==> src/rtl/multicycle_ctrl.sv <==
// Multicycle RISC-V control FSM: fetch/decode/execute sequencing, memory handshake, trap on unknown opcode.
// Optional retired-instruction counter enabled by defining MULTICYCLE_CTRL_PERF_EN.
module multicycle_ctrl #(
    parameter int CNT_W = 32
) (
    input  logic             clk,
    input  logic             rst,
    input  logic [6:0]       op,
    input  logic [2:0]       funct3,
    input  logic             funct7b5,
    input  logic             zero,
    input  logic             mem_ready,
    output logic             mem_req,
    output logic             mem_write,
    output logic             adr_src,
    output logic             ir_write,
    output logic             pc_write,
    output logic             reg_write,
    output logic [1:0]       alu_src_a,
    output logic [1:0]       alu_src_b,
    output logic [2:0]       alu_control,
    output logic [1:0]       result_src,
    output logic [1:0]       imm_src,
    output logic [3:0]       state,
    output logic             illegal,
    output logic [CNT_W-1:0] retired
);

    typedef enum logic [3:0] {
        FETCH    = 4'd0,
        DECODE   = 4'd1,
        MEMADR   = 4'd2,
        MEMREAD  = 4'd3,
        MEMWB    = 4'd4,
        MEMWRITE = 4'd5,
        EXECR    = 4'd6,
        ALUWB    = 4'd7,
        EXECI    = 4'd8,
        JAL      = 4'd9,
        BEQ      = 4'd10,
        TRAP     = 4'd15
    } state_t;

    state_t     st_q, st_d;
    logic [2:0] alu_dec;

    always_ff @(posedge clk or posedge rst) begin
        if (rst) st_q <= FETCH;
        else     st_q <= st_d;
    end

    assign state = st_q;

    // sub only for R-type (op[5]) with funct7b5; I-type addi never subtracts
    always_comb begin
        alu_dec = 3'b000;
        case (funct3)
            3'b000:  alu_dec = (op[5] && funct7b5) ? 3'b001 : 3'b000;
            3'b010:  alu_dec = 3'b101;
            3'b110:  alu_dec = 3'b011;
            3'b111:  alu_dec = 3'b010;
            default: alu_dec = 3'b000;
        endcase
    end

    always_comb begin
        st_d        = FETCH;
        mem_req     = 1'b0;
        mem_write   = 1'b0;
        adr_src     = 1'b0;
        ir_write    = 1'b0;
        pc_write    = 1'b0;
        reg_write   = 1'b0;
        alu_src_a   = 2'b00;
        alu_src_b   = 2'b00;
        alu_control = 3'b000;
        result_src  = 2'b00;
        imm_src     = 2'b00;
        illegal     = 1'b0;
        case (st_q)
            FETCH: begin
                mem_req    = 1'b1;
                alu_src_b  = 2'b10;
                result_src = 2'b10;
                // state is forced to FETCH while rst is high; keep its loads quiet
                if (mem_ready) begin
                    ir_write = !rst;
                    pc_write = !rst;
                    st_d     = DECODE;
                end else begin
                    st_d = FETCH;
                end
            end
            DECODE: begin
                alu_src_a = 2'b01;
                alu_src_b = 2'b01;
                imm_src   = 2'b10;
                case (op)
                    7'b0000011, 7'b0100011: st_d = MEMADR;
                    7'b0110011:             st_d = EXECR;
                    7'b0010011:             st_d = EXECI;
                    7'b1100011:             st_d = BEQ;
                    7'b1101111:             st_d = JAL;
                    default:                st_d = TRAP;
                endcase
            end
            MEMADR: begin
                alu_src_a = 2'b10;
                alu_src_b = 2'b01;
                imm_src   = op[5] ? 2'b01 : 2'b00;
                st_d      = op[5] ? MEMWRITE : MEMREAD;
            end
            MEMREAD: begin
                mem_req = 1'b1;
                adr_src = 1'b1;
                st_d    = mem_ready ? MEMWB : MEMREAD;
            end
            MEMWB: begin
                result_src = 2'b01;
                reg_write  = 1'b1;
                st_d       = FETCH;
            end
            MEMWRITE: begin
                mem_req   = 1'b1;
                mem_write = 1'b1;
                adr_src   = 1'b1;
                st_d      = mem_ready ? FETCH : MEMWRITE;
            end
            EXECR: begin
                alu_src_a   = 2'b10;
                alu_control = alu_dec;
                st_d        = ALUWB;
            end
            // immediate ALU ops still take rs1 as operand A
            EXECI: begin
                alu_src_a   = 2'b10;
                alu_src_b   = 2'b01;
                alu_control = alu_dec;
                st_d        = ALUWB;
            end
            ALUWB: begin
                reg_write = 1'b1;
                st_d      = FETCH;
            end
            BEQ: begin
                alu_src_a   = 2'b10;
                alu_control = 3'b001;
                pc_write    = zero;
                st_d        = FETCH;
            end
            JAL: begin
                alu_src_a = 2'b01;
                alu_src_b = 2'b10;
                pc_write  = 1'b1;
                reg_write = 1'b1;
                imm_src   = 2'b11;
                st_d      = FETCH;
            end
            TRAP: begin
                illegal = 1'b1;
                st_d    = TRAP;
            end
            default: st_d = FETCH;
        endcase
    end

`ifdef MULTICYCLE_CTRL_PERF_EN
    logic             retire;
    logic [CNT_W-1:0] ret_q;

    assign retire = (st_d == FETCH) &&
                    (st_q inside {MEMWB, MEMWRITE, ALUWB, BEQ, JAL});

    always_ff @(posedge clk or posedge rst) begin
        if (rst)         ret_q <= '0;
        else if (retire) ret_q <= ret_q + CNT_W'(1);
    end

    assign retired = ret_q;
`else
    assign retired = '0;
`endif

endmodule

==> config.mk <==
export PLATFORM = ihp-sg13g2
export DESIGN_NAME = multicycle_ctrl
export DESIGN_NICKNAME = d
export VERILOG_FILES = /design/src/rtl/multicycle_ctrl.sv
export SDC_FILE = /design/constraint.sdc
export NUM_CORES = 1
export LEC_CHECK = 0
export ABC_AREA = 1
export BUFFER_PORTS_ARGS = -buffer_cell sg13g2_buf_2
export CAP_MARGIN = 20
export CORE_AREA = 18 18 81 84
export CTS_CLUSTER_DIAMETER = 100
export DETAILED_ROUTE_END_ITERATION = 16
export DIE_AREA = 0 0 99 102
export PLACE_DENSITY = 0.67
export SLEW_MARGIN = 15
export SYNTH_ARGS = -nofsm -noshare
export SYNTH_HDL_FRONTEND = slang
export SYNTH_SLANG_ARGS = --single-unit
==> constraint.sdc <==
create_clock -name clk -period 1.17 [get_ports clk]
set_input_delay 0.1755 -clock clk [delete_from_list [all_inputs] [get_ports clk]]
set_output_delay 0.1755 -clock clk [all_outputs]
set_load 0.005 [all_outputs]
==> results.md <==
| Group | Metric | Reported |
|---|---|---|
| drt | Top Layer Used | Metal4 |
| timing | Max-fanout violation count | 0 |
| placed design | Global placement routability congestion | 0.510 |
| finish | Growth of design area from synthesis to finish | 32.2% |
| global route | Total gr overflow | 0 |
| drt | Total Routed Length | 3420 um |
| run status | Outcome | finished, final reports clean |
| timing | Post-layout min period | 1.08 ns |
| setup path | Capturing element type of the critical path | primary output |
| synth | Xor and xnor fraction of the mapped netlist area | 0 |
| synth | Mean post-synth cell area | 9.02 um^2 |
| global route | Global-route usage over all layers | 0.0448 |
| synth | Warning count from the yosys run | 1 |
| floorplan | Core Footprint | 4010 um^2 |
| floorplan | Tapcell Cnt | 0 |
| clock network | Clock Tree Root | buf_2 |
| synth | Fraction of the yosys area taken by sequential cells | 0.159 |
| clock network | Hold buffer count at CTS | 0 |
| clock network | Max clock buf depth | 2 |
| timing | Setup TNS | 0 ns |
| min path | Min-Delay Path Class | in2async |
| timing | Slew margin rel. | 0.942 |
| synth | Synth cell types | 18 |
| timing | Unrepaired setup endpoints after global routing | false |
| timing | Transition time at the pin with the least slew margin | 0.145 ns |
| drt | Detailed-route DRC error count | 0 |
| clock network | Clock transition at the registers of the reported paths | 0.03 ns |
| floorplan | Die X-Extent | 99 um |
| timing | Number of pins with negative max-slew slack in the final report | 0 |
| global route | Number of antenna violations at the first check in global routing | 0 |
| finish | Most common library cell in the layout ignoring fill and taps | buf_2 |
| drt | Antenna-violating nets left | 0 |
| timing | Final setup vio count | 0 |
| finish | Number of inserted diodes | 0 |
| floorplan | Core Rows | 17 |
| flow run | Max cap viols | 0 |
| clock network | TritonCTS clock tree | built |
| timing | Share of the clock period used by the worst path | 0.921 |
| power | Total leakage power | 147 nW |
| placed design | Number of buffers inserted by port buffering | 36 |
| setup path | Required time of the critical path | 0.99 ns |
| drt | Total length of routed Metal4 wires | 15 um |
| finish | Net count reported at finish | 194 |
| power | Power Density | 810 nW/um^2 |
| timing | Final hold viol count | 0 |
| setup path | Crit Path Max Fanout | 5 |
| clock network | H-tree Lvls | 1 |
| synth | Flops & latches, synth | 4 |
| finish | Final Core Density | 0.407 |
| drt | WL Metal2 | 1890 um |
| timing | Final Hold Slack | 0.332 ns |
| drt | Routed wl Metal3 | 1510 um |
| drt | Detail-routed via count per cell | 4.29 |
| synth | Mux share of post-synthesis cell area | 0 |
| placed design | Placed wire-length estimate | 2980 um |
| floorplan | I/O pins | 69 |
| drt | Wirelength per Cell | 19.3 um |
| setup path | Kind of critical path | reg2out |
| timing | Maximum clock frequency | 928 MHz |
| power | Worst ir drop on vdd | 10.6 mV |
| synth | Post-Syn Area | 1240 um^2 |
| timing | Worst clock skew | 0.00130 ns |
| setup path | Startpoint kind of the worst setup timing path | flop |
| drt | Length of the first detailed-routing pass in iterations | 4 |
| setup path | Arr. time, crit path | 0.90 ns |
| finish | Fraction of layout cells with a size suffix above 1 | 0.328 |
| global route | Maximum number of pins on one net before global-route repair | 9 |
| placed design | Worst slack, placed | 0.160 ns |
| floorplan | Floorplan die area | 10100 um^2 |
| clock network | Sink Count | 4 |
| setup path | Path depth of the worst reg2reg path | 7 |
| drt | Total number of vias | 760 |
| synth | Instance count of the mapped netlist | 137 |
| floorplan | Effective utilization at floorplan | 0.308 |
| synth | Main combinational cell family by area after synthesis | simple AND/OR/NAND/NOR gates |
| floorplan | Die boundary height | 102 um |
| clock network | Worst skew pair latency | 0.13 ns |
| global route | Vias in the first global route | 800 |
| finish | Commonest non-fill, non-tap cells in the layout | buf_2 (39), tielo (32), nand2_1 (24), inv_1 (17), nor2_1 (13) |
| timing | Worst path setup slack after routing | 0.0927 ns |
| synth | Share of the synthesized area in compound gates (AO/OA/AOI/OAI) | 0.0441 |
| synth | Synthesized-area fraction occupied by and/or/nand/nor cells | 0.505 |
| global route | Global-route wire length before repair | 5030 um |
| clock network | Clock buffer count from CTS | 3 |
| drt | Number of DRC markers after the initial detailed-route iteration | 60 |
| finish | Number of flip-flops under the largest register name | 4 |
Yosys cell counts:
| cell | n | area share |
|---|---|---|
| nor2_1 | 16 | 0.094 |
| inv_4 | 2 | 0.018 |
| nand4_1 | 1 | 0.0088 |
| o21ai_1 | 4 | 0.029 |
| dfrbpq_1 | 4 | 0.16 |
| a21oi_1 | 2 | 0.015 |
| nor2b_1 | 2 | 0.015 |
| buf_1 | 33 | 0.19 |
| nor2_2 | 5 | 0.044 |
| nand2_1 | 25 | 0.15 |
| nand2_2 | 4 | 0.035 |
| nand3b_1 | 2 | 0.021 |
| nor3_1 | 2 | 0.015 |
| inv_1 | 17 | 0.075 |
| nand3_1 | 12 | 0.088 |
| tielo | 1 | 0.0059 |
| nor4_1 | 1 | 0.0088 |
| nand2b_1 | 4 | 0.029 |
worst max-delay path: stages (launching register included):
cell	delay, ns
dfrbpq_1	0.26
inv_4	0.05
nor2_2	0.08
inv_1	0.07
nor2_2	0.09
nand2_2	0.08
nand3_1	0.05
buf_2	0.09
cell families (layout without fill, tap and decap cells):
group,after synthesis,in the layout
other cells,1,32
simple gates,74,74
compound gates,6,6
buf+inv,52,61
flops,4,4
routing by layer:
layer	up-vias	track usage
Metal4	0	0
Metal5	-	0
Metal2	318	0.113
Metal1	436	-
Metal3	6	0.0702
per-stage QoR:
stage          total power [W]  instances  area (um^2)
2_1_floorplan         0.000814        168         1460
3_3_place_gp           0.00115        171         1550
3_5_place_dp           0.00114        171         1550
4_1_cts                0.00123        174         1570
5_1_grt                0.00146        177         1630
6_report               0.00132        177         1630
final cells by class:
class	instances	area (um^2)
fillers	310	2380
multi-input cells	80	693
repair buffers	39	365
tie cells	32	232
flip-flops and latches	4	201
inverters	19	114
clock buffers	3	27.2
final timing paths:
kind                       slack, ns  startpoint       end
min                             0.33         rst  state[3]
max                             0.09    state[0]  pc_write
min in group clk                0.38       op[4]  state[1]
max reg2reg                     0.22    state[3]  state[1]
min reg2reg                     0.51    state[1]  state[3]
max in group asynchronous       0.82         rst  state[0]
report_power, final:
group	internal, W	switching (W)
sequential	0.000298	0.0000849
clock	0.0000499	0.0000305
combinational	0.000406	0.000453
total	0.000754	0.000569
repair_timing:
item / 4_1_cts / 5_1_grt
setup buffers: 0 / 3
gates resized for setup: 0 / 7
setup endpoints to repair: 0 / 7
hold endpoints to repair: 0 / 0
Power figures use the tool's default switching activity.
